==> src/rtl/alu_arbiter_if.sv <==
// Bundle of request, response and shared-ALU signals between two requesters,
// the alu_arbiter and an external combinational ALU.
interface alu_arbiter_if #(
  parameter int WIDTH = 4
);
  logic [1:0]         req_valid;
  logic [1:0]         req_ready;
  logic [5:0]         req_op;
  logic [2*WIDTH-1:0] req_x;
  logic [2*WIDTH-1:0] req_y;
  logic [1:0]         req_cin;

  logic [1:0]         rsp_valid;
  logic [1:0]         rsp_ready;
  logic [WIDTH-1:0]   rsp_s;
  logic               rsp_c;
  logic               rsp_zero;
  logic               rsp_of;

  logic [2:0]         alu_op;
  logic               alu_in_c;
  logic [WIDTH-1:0]   alu_in_x;
  logic [WIDTH-1:0]   alu_in_y;
  logic [WIDTH-1:0]   alu_out_s;
  logic               alu_out_c;
  logic               alu_zero;
  logic               alu_overflow;

  // Requesters plus the shared ALU.
  modport master (
    output req_valid, req_op, req_x, req_y, req_cin, rsp_ready,
    output alu_out_s, alu_out_c, alu_zero, alu_overflow,
    input  req_ready, rsp_valid, rsp_s, rsp_c, rsp_zero, rsp_of,
    input  alu_op, alu_in_c, alu_in_x, alu_in_y
  );

  // The arbiter itself.
  modport slave (
    input  req_valid, req_op, req_x, req_y, req_cin, rsp_ready,
    input  alu_out_s, alu_out_c, alu_zero, alu_overflow,
    output req_ready, rsp_valid, rsp_s, rsp_c, rsp_zero, rsp_of,
    output alu_op, alu_in_c, alu_in_x, alu_in_y
  );
endinterface

==> src/rtl/alu_arbiter.sv <==
// Two-requester arbiter sharing one combinational ALU (IDLE -> EXEC -> RESP).
// Define ALU_ARB_ROUND_ROBIN_EN for round-robin ties; default is fixed priority to requester 0.
module alu_arbiter #(
  parameter int WIDTH = 4
) (
  input  logic         clk,
  input  logic         rst_n,
  alu_arbiter_if.slave bus
);

  typedef enum logic [1:0] {
    IDLE = 2'd0,
    EXEC = 2'd1,
    RESP = 2'd2
  } state_t;

  state_t           state_reg, state_next;
  logic             last_grant_reg, last_grant_next;
  logic             grant_reg, grant_next;
  logic [2:0]       op_reg, op_next;
  logic             cin_reg, cin_next;
  logic [WIDTH-1:0] x_reg, x_next;
  logic [WIDTH-1:0] y_reg, y_next;
  logic [WIDTH-1:0] rsp_s_reg, rsp_s_next;
  logic             rsp_c_reg, rsp_c_next;
  logic             rsp_zero_reg, rsp_zero_next;
  logic             rsp_of_reg, rsp_of_next;

  logic [2:0]       op_arr [2];
  logic [WIDTH-1:0] x_arr  [2];
  logic [WIDTH-1:0] y_arr  [2];
  logic             winner;
  logic             accept;
  logic             handshake;

  generate
    for (genvar gi = 0; gi < 2; gi++) begin : g_req
      assign op_arr[gi]        = bus.req_op[gi*3 +: 3];
      assign x_arr[gi]         = bus.req_x[gi*WIDTH +: WIDTH];
      assign y_arr[gi]         = bus.req_y[gi*WIDTH +: WIDTH];
      assign bus.req_ready[gi] = accept && (winner == 1'(gi));
      assign bus.rsp_valid[gi] = (state_reg == RESP) && (grant_reg == 1'(gi));
    end
  endgenerate

  // Winner is only meaningful when at least one request is valid.
  always_comb begin
    winner = !bus.req_valid[0] && bus.req_valid[1];
`ifdef ALU_ARB_ROUND_ROBIN_EN
    if (&bus.req_valid) begin
      winner = ~last_grant_reg;
    end
`endif
  end

  // req_ready is gated by rst_n so nothing is accepted during reset.
  assign accept    = (state_reg == IDLE) && rst_n && (|bus.req_valid);
  assign handshake = (state_reg == RESP) && bus.rsp_ready[grant_reg];

  always_comb begin
    state_next      = state_reg;
    last_grant_next = last_grant_reg;
    grant_next      = grant_reg;
    op_next         = op_reg;
    cin_next        = cin_reg;
    x_next          = x_reg;
    y_next          = y_reg;
    rsp_s_next      = rsp_s_reg;
    rsp_c_next      = rsp_c_reg;
    rsp_zero_next   = rsp_zero_reg;
    rsp_of_next     = rsp_of_reg;
    case (state_reg)
      IDLE: begin
        if (accept) begin
          grant_next = winner;
          op_next    = op_arr[winner];
          x_next     = x_arr[winner];
          y_next     = y_arr[winner];
          cin_next   = bus.req_cin[winner];
          state_next = EXEC;
        end
      end
      EXEC: begin
        rsp_s_next    = bus.alu_out_s;
        rsp_c_next    = bus.alu_out_c;
        rsp_zero_next = bus.alu_zero;
        rsp_of_next   = bus.alu_overflow;
        state_next    = RESP;
      end
      RESP: begin
        if (handshake) begin
          last_grant_next = grant_reg;
          state_next      = IDLE;
        end
      end
      default: state_next = IDLE;
    endcase
  end

  always_ff @(posedge clk) begin
    if (!rst_n) begin
      state_reg      <= IDLE;
      last_grant_reg <= 1'b1;
      grant_reg      <= 1'b0;
      op_reg         <= '0;
      cin_reg        <= 1'b0;
      x_reg          <= '0;
      y_reg          <= '0;
      rsp_s_reg      <= '0;
      rsp_c_reg      <= 1'b0;
      rsp_zero_reg   <= 1'b0;
      rsp_of_reg     <= 1'b0;
    end else begin
      state_reg      <= state_next;
      last_grant_reg <= last_grant_next;
      grant_reg      <= grant_next;
      op_reg         <= op_next;
      cin_reg        <= cin_next;
      x_reg          <= x_next;
      y_reg          <= y_next;
      rsp_s_reg      <= rsp_s_next;
      rsp_c_reg      <= rsp_c_next;
      rsp_zero_reg   <= rsp_zero_next;
      rsp_of_reg     <= rsp_of_next;
    end
  end

  assign bus.alu_op   = op_reg;
  assign bus.alu_in_c = cin_reg;
  assign bus.alu_in_x = x_reg;
  assign bus.alu_in_y = y_reg;
  assign bus.rsp_s    = rsp_s_reg;
  assign bus.rsp_c    = rsp_c_reg;
  assign bus.rsp_zero = rsp_zero_reg;
  assign bus.rsp_of   = rsp_of_reg;

endmodule

==> src/flat_wrapper.sv <==
// flat-port wrapper written by rule: the top's interface ports become plain ports
module alu_arbiter_flat 
#(
  parameter int WIDTH = 4
)
  (clk, rst_n, bus_req_valid, bus_req_op, bus_req_x, bus_req_y, bus_req_cin, bus_rsp_ready, bus_alu_out_s, bus_alu_out_c, bus_alu_zero, bus_alu_overflow, bus_req_ready, bus_rsp_valid, bus_rsp_s, bus_rsp_c, bus_rsp_zero, bus_rsp_of, bus_alu_op, bus_alu_in_c, bus_alu_in_x, bus_alu_in_y);
  alu_arbiter_if #(.WIDTH(WIDTH)) bus_i ();
  input  logic clk;
  input  logic rst_n;
  input wire logic [$bits(bus_i.req_valid)-1:0] bus_req_valid;
  input wire logic [$bits(bus_i.req_op)-1:0] bus_req_op;
  input wire logic [$bits(bus_i.req_x)-1:0] bus_req_x;
  input wire logic [$bits(bus_i.req_y)-1:0] bus_req_y;
  input wire logic [$bits(bus_i.req_cin)-1:0] bus_req_cin;
  input wire logic [$bits(bus_i.rsp_ready)-1:0] bus_rsp_ready;
  input wire logic [$bits(bus_i.alu_out_s)-1:0] bus_alu_out_s;
  input wire logic [$bits(bus_i.alu_out_c)-1:0] bus_alu_out_c;
  input wire logic [$bits(bus_i.alu_zero)-1:0] bus_alu_zero;
  input wire logic [$bits(bus_i.alu_overflow)-1:0] bus_alu_overflow;
  output wire logic [$bits(bus_i.req_ready)-1:0] bus_req_ready;
  output wire logic [$bits(bus_i.rsp_valid)-1:0] bus_rsp_valid;
  output wire logic [$bits(bus_i.rsp_s)-1:0] bus_rsp_s;
  output wire logic [$bits(bus_i.rsp_c)-1:0] bus_rsp_c;
  output wire logic [$bits(bus_i.rsp_zero)-1:0] bus_rsp_zero;
  output wire logic [$bits(bus_i.rsp_of)-1:0] bus_rsp_of;
  output wire logic [$bits(bus_i.alu_op)-1:0] bus_alu_op;
  output wire logic [$bits(bus_i.alu_in_c)-1:0] bus_alu_in_c;
  output wire logic [$bits(bus_i.alu_in_x)-1:0] bus_alu_in_x;
  output wire logic [$bits(bus_i.alu_in_y)-1:0] bus_alu_in_y;
  assign bus_i.req_valid = bus_req_valid;
  assign bus_i.req_op = bus_req_op;
  assign bus_i.req_x = bus_req_x;
  assign bus_i.req_y = bus_req_y;
  assign bus_i.req_cin = bus_req_cin;
  assign bus_i.rsp_ready = bus_rsp_ready;
  assign bus_i.alu_out_s = bus_alu_out_s;
  assign bus_i.alu_out_c = bus_alu_out_c;
  assign bus_i.alu_zero = bus_alu_zero;
  assign bus_i.alu_overflow = bus_alu_overflow;
  assign bus_req_ready = bus_i.req_ready;
  assign bus_rsp_valid = bus_i.rsp_valid;
  assign bus_rsp_s = bus_i.rsp_s;
  assign bus_rsp_c = bus_i.rsp_c;
  assign bus_rsp_zero = bus_i.rsp_zero;
  assign bus_rsp_of = bus_i.rsp_of;
  assign bus_alu_op = bus_i.alu_op;
  assign bus_alu_in_c = bus_i.alu_in_c;
  assign bus_alu_in_x = bus_i.alu_in_x;
  assign bus_alu_in_y = bus_i.alu_in_y;
  alu_arbiter #(.WIDTH(WIDTH)) u_core (.clk(clk), .rst_n(rst_n), .bus(bus_i));
endmodule
==> config.mk <==
export PLATFORM = asap7
export DESIGN_NAME = alu_arbiter_flat
export DESIGN_NICKNAME = d
export VERILOG_FILES = /design/src/rtl/alu_arbiter_if.sv /design/src/rtl/alu_arbiter.sv /design/src/flat_wrapper.sv
export SDC_FILE = /design/constraint.sdc
export NUM_CORES = 1
export LEC_CHECK = 0
export ABC_AREA = 1
export BUFFER_PORTS_ARGS = -buffer_cell BUFx2_ASAP7_75t_R
export CAP_MARGIN = 10
export CORE_ASPECT_RATIO = 1.2
export CORE_UTILIZATION = 25
export CORNER = BC
export DETAILED_ROUTE_END_ITERATION = 10
export GPL_TIMING_DRIVEN = 0
export PLACE_DENSITY = 0.47
export SYNTH_ARGS = -nofsm -noshare
export SYNTH_HDL_FRONTEND = slang
export SYNTH_SLANG_ARGS = --single-unit
==> constraint.sdc <==
# times in ps, capacitances in fF
create_clock -name clk -period 200 [get_ports clk]
set_input_delay 40 -clock clk [delete_from_list [all_inputs] [get_ports clk]]
set_output_delay 40 -clock clk [all_outputs]
set_load 1 [all_outputs]
; ---- Word level (Yosys, flattened, before mapping)
; Index checks and enable logic that the tools add are counted.
[totals]
in_bits = 37
out_inout_bits = 23
word_cells = 49
ff_bits = 22
[op_classes]
eq_ne = 4
muxes = 16
n_reduce_logical = 13
n_bitwise = 3
n_lt_le_gt_ge = 3
[ops]
columns = op, count
row1 = $mux 4, 6
row2 = $mux 3, 3
row3 = $logic_and 1x1->1, 8
row4 = $pmux 2 s3, 1
row5 = $lt 1x2->1 const B, 2
row6 = $mux 1, 4
row7 = $mux 2, 2
row8 = $ne 2x1->1 const B, 2
row9 = $reduce_and 2->1, 2
row10 = $eq 2x1->1 const B, 1
row11 = $eq 2x2->1 const B, 1
row12 = $ge 2x2->1 const B, 1
row13 = $logic_not 2->1, 1
row14 = $not 1->1, 2
row15 = $not 1->2, 1
row16 = $reduce_or 2->1, 1
row17 = $logic_not 1->1, 1

; ---- Depth between registers and ports, before layout
[depth]
word_depth = 6
ltp_mapped = 7
depth_no_buf = 5

; ---- Worst setup path after synthesis
; Ideal clock, no wire load.
[synth_timing]
path_kind = input to output
from = in bus_req_valid[1]
to = out bus_req_ready[1]
n_path_buf = 2
setup_slack_ps = 30.6
required_ps = 160.0
arrival_time_ps = 129.4
path_stages = 6
path_cell_list = BUFx3 > INVx1 > BUFx3 > NOR2x1 > NAND2x1 > INVx1
[synth_between]
elab_chain_cells = 3
elab_cells_between_ends = 4
cone_classes = reduce/logical: 4
[synth_rtl]
columns = item, line_no
row1 = "start, declared", flat_wrapper.sv:10  ; input wire logic [$bits(bus_i.req_valid)-1:0] bus_req_valid;
row2 = $reduce_or 2->1, alu_arbiter.sv:57  ; assign accept = (state_reg == IDLE) && rst_n && (|bus.req_valid);
row3 = $logic_and 1x1->1, alu_arbiter.sv:57
row4 = $logic_and 1x1->1 *, alu_arbiter.sv:41  ; assign bus.req_ready[gi] = accept && (winner == 1'(gi));
row5 = "end, declared", flat_wrapper.sv:20  ; output wire logic [$bits(bus_i.req_ready)-1:0] bus_req_ready;
; Every way passes the cells marked *; elsewhere a longest branch is shown, timed or not.

; ---- Worst setup path after layout
; Same ends and word-level chain as after synthesis.

==> results.sh <==
export IMPL_outcome="finished, final reports clean"
export IMPL_hold_viol_final=0
export IMPL_drive_above_1_share=0.402
export IMPL_start_util=0.254
export IMPL_gr_total_overflow=0
export IMPL_drcViolationCount=0
export IMPL_drtAntennaViolNets=0
export IMPL_cts_sinks=22
export IMPL_drt_first_pass_iters=2
export IMPL_io_pins=60
export IMPL_avgSynthCellArea_um2=0.122
export IMPL_root_buffer="BUFx2"
export IMPL_worstSetupPathType="primary input to primary output"
export IMPL_drt_iter0_markers=25
export IMPL_end_kind="primary output"
export IMPL_final_setup_tns_ps=0
export IMPL_r2r_start="u_core.state_reg[1]"
export IMPL_yosys_area_top_type="DFFHQNx1"
export IMPL_grt_max_degree=13
export IMPL_die_area_um2=131
export IMPL_vias=1539
export IMPL_drv_slew=0
export IMPL_synth_top_cells_by_area="DFFHQNx1 (29%), NOR2x2 (14%), OAI21x1 (14%)"
export IMPL_viasPerCell=4.78
export IMPL_place_hpwl_um=370
export IMPL_crit_start="bus_req_valid[1]"
export IMPL_grt_usage=0.0446
export IMPL_ys_warn_count=1
export IMPL_start_kind="primary input"
export IMPL_setup_violations=0
export IMPL_clock_skew_ps=2.42
export IMPL_min_from="bus_alu_overflow"
export IMPL_holdBufCountCts=0
export IMPL_routed_wirelength_um=439
export IMPL_clk_latency_ps=36
export IMPL_cts_buffer_depth=2
export IMPL_areaGrowthSynthToFinish_pct=31.2
export IMPL_min_delay_path_class="primary input to flop"
export IMPL_slew_headroom=0.793
export IMPL_die_h_um=12.4
export IMPL_drv_cap=0
export IMPL_gp_congestion=0.500
export IMPL_irDropWorstVdd_v=0.00244
export IMPL_tightest_slew_ps=66.3
export IMPL_post_route_period_util=0.952
export IMPL_core_area_um2=88.1
export IMPL_port_buffers=56
export IMPL_period_needed_ps=190
export IMPL_worstPathArrival_ps=150
export IMPL_synth_top_area_frac=0.287
export IMPL_clock_fmax_mhz=5250
export IMPL_synthDistinctLibCells=16
export IMPL_cp_max_fo=10
export IMPL_syn_area_um2=22.4
export IMPL_avgRoutedWirePerCell_um=1.36
export IMPL_ys_seq_area_frac=0.287
export IMPL_power_density_nw_per_um2=15700
export IMPL_whs_ps=23.1
export IMPL_critPathRequiredTime_ps=160
export IMPL_p_leak_nw=16.0
export IMPL_grt_pass1_wl_um=739
export IMPL_rsz0062_at_grt="false"
export IMPL_rows=38
export IMPL_insertedDiodeCount=0
export IMPL_ys_seq_elements=22
export IMPL_synth_nets=220
export IMPL_die_w_um=10.6
export IMPL_grt_pass1_vias=1705
export IMPL_fillers=492
export IMPL_netlist_instances=183
export IMPL_cts_tree="done"
export IMPL_clk_pin_slew_worst_paths_ps=28
export IMPL_cts_made_buffers=3
export IMPL_htreeDepth=1
export IMPL_layout_nets=284
[critical path, stage by stage]
cell     delay (ps)
BUFx3            14
INVx1            17
BUFx3            27
NOR2x1           12
NAND2x1          16
INVx1             7
BUFx2            14
[metrics by stage]
stage,instances,total power [W],setup slack [ps],cell area (um2),utilization
2_1_floorplan,183,0.000334,30.6,22.4,-
3_3_place_gp,315,0.000379,9.00,28.7,0.325
3_5_place_dp,315,0.000380,8.71,28.7,0.325
4_1_cts,322,0.000466,8.53,29.3,0.333
5_1_grt,322,0.000479,2.51,29.3,0.333
6_report,322,0.000460,9.53,29.3,0.333
[final cells by class]
cell class                      instances  area, um2  area share
Sequential cell                        22       6.43       0.219
Clock buffer                            4      0.335      0.0114
Inverter                               35       1.57      0.0537
Tap cell                               76       2.22      0.0755
Buffer                                 11       1.12      0.0383
Multi-Input combinational cell        115       13.3       0.454
Timing Repair Buffer                   59       4.34       0.148
[final timing paths]
check | to | slack (ps) | cells past startpoint
worst max register to register | u_core.bus.rsp_s[0] | 36 | 5
worst min register to register | u_core.bus.rsp_of | 37 | 1
worst max-delay path | bus_req_ready[1] | 10 | 7
worst min-delay path | u_core.bus.rsp_of | 23 | 4
[synthesized netlist by cell type (all sizes together)]
library cell / count
AO21: 7
BUF: 11
NAND3: 13
AND2: 1
AND3: 2
DFFHQN: 22
OAI21: 26
AOI21: 9
NOR2: 29
NAND2: 28
INV: 35
[layout by cell type (no fill, tap or decap)]
| master | netlist | final |
|---|---|---|
| NAND3x1 | 13 | 13 |
| BUFx12f | 1 | 1 |
| DFFHQNx1 | 22 | 21 |
| NAND2x1 | 28 | 27 |
| INVx1 | 34 | 34 |
| NAND2x2 | 0 | 1 |
| AO21x1 | 7 | 7 |
| AND2x2 | 1 | 1 |
| BUFx6f | 1 | 1 |
| BUFx2 | 5 | 64 |
| DFFHQNx2 | 0 | 1 |
| BUFx4f | 0 | 1 |
| NOR2x1 | 8 | 8 |
| OAI21x1 | 26 | 26 |
| INVx4 | 1 | 1 |
| AOI21x1 | 9 | 9 |
| AND3x1 | 2 | 2 |
| NOR2x2 | 21 | 21 |
| BUFx3 | 4 | 7 |
[where the power goes]
group          internal [W]  switching, W
clock             0.0000325     0.0000528
combinational     0.0000746     0.0000987
sequential         0.000189     0.0000131
[timing repair]
| item | 4_1_cts | 5_1_grt |
|---|---|---|
| resized for setup | 2 | 0 |
| setup endpoints to repair | 2 | 0 |
| setup buffers | 3 | 0 |
[routing by layer]
| layer | part of all wire | track usage | wire length, um |
|---|---|---|---|
| M6 | 0 | 0 | 0 |
| M3 | 0.47 | 0.0911 | 207 |
| M2 | 0.37 | 0.0887 | 163 |
| M7 | 0 | 0 | 0 |
| M5 | 0.075 | 0.0236 | 33 |
| M4 | 0.080 | 0.0146 | 35 |
[kinds of logic (layout without fill, tap and decap cells)]
kind of cell / after synthesis / after routing / share of synthesized area
flops: 22 / 22 / 0.287
simple gates: 73 / 73 / 0.383
buf+inv: 46 / 109 / 0.121
compound gates: 42 / 42 / 0.210
Power figures use the tool's default switching activity.
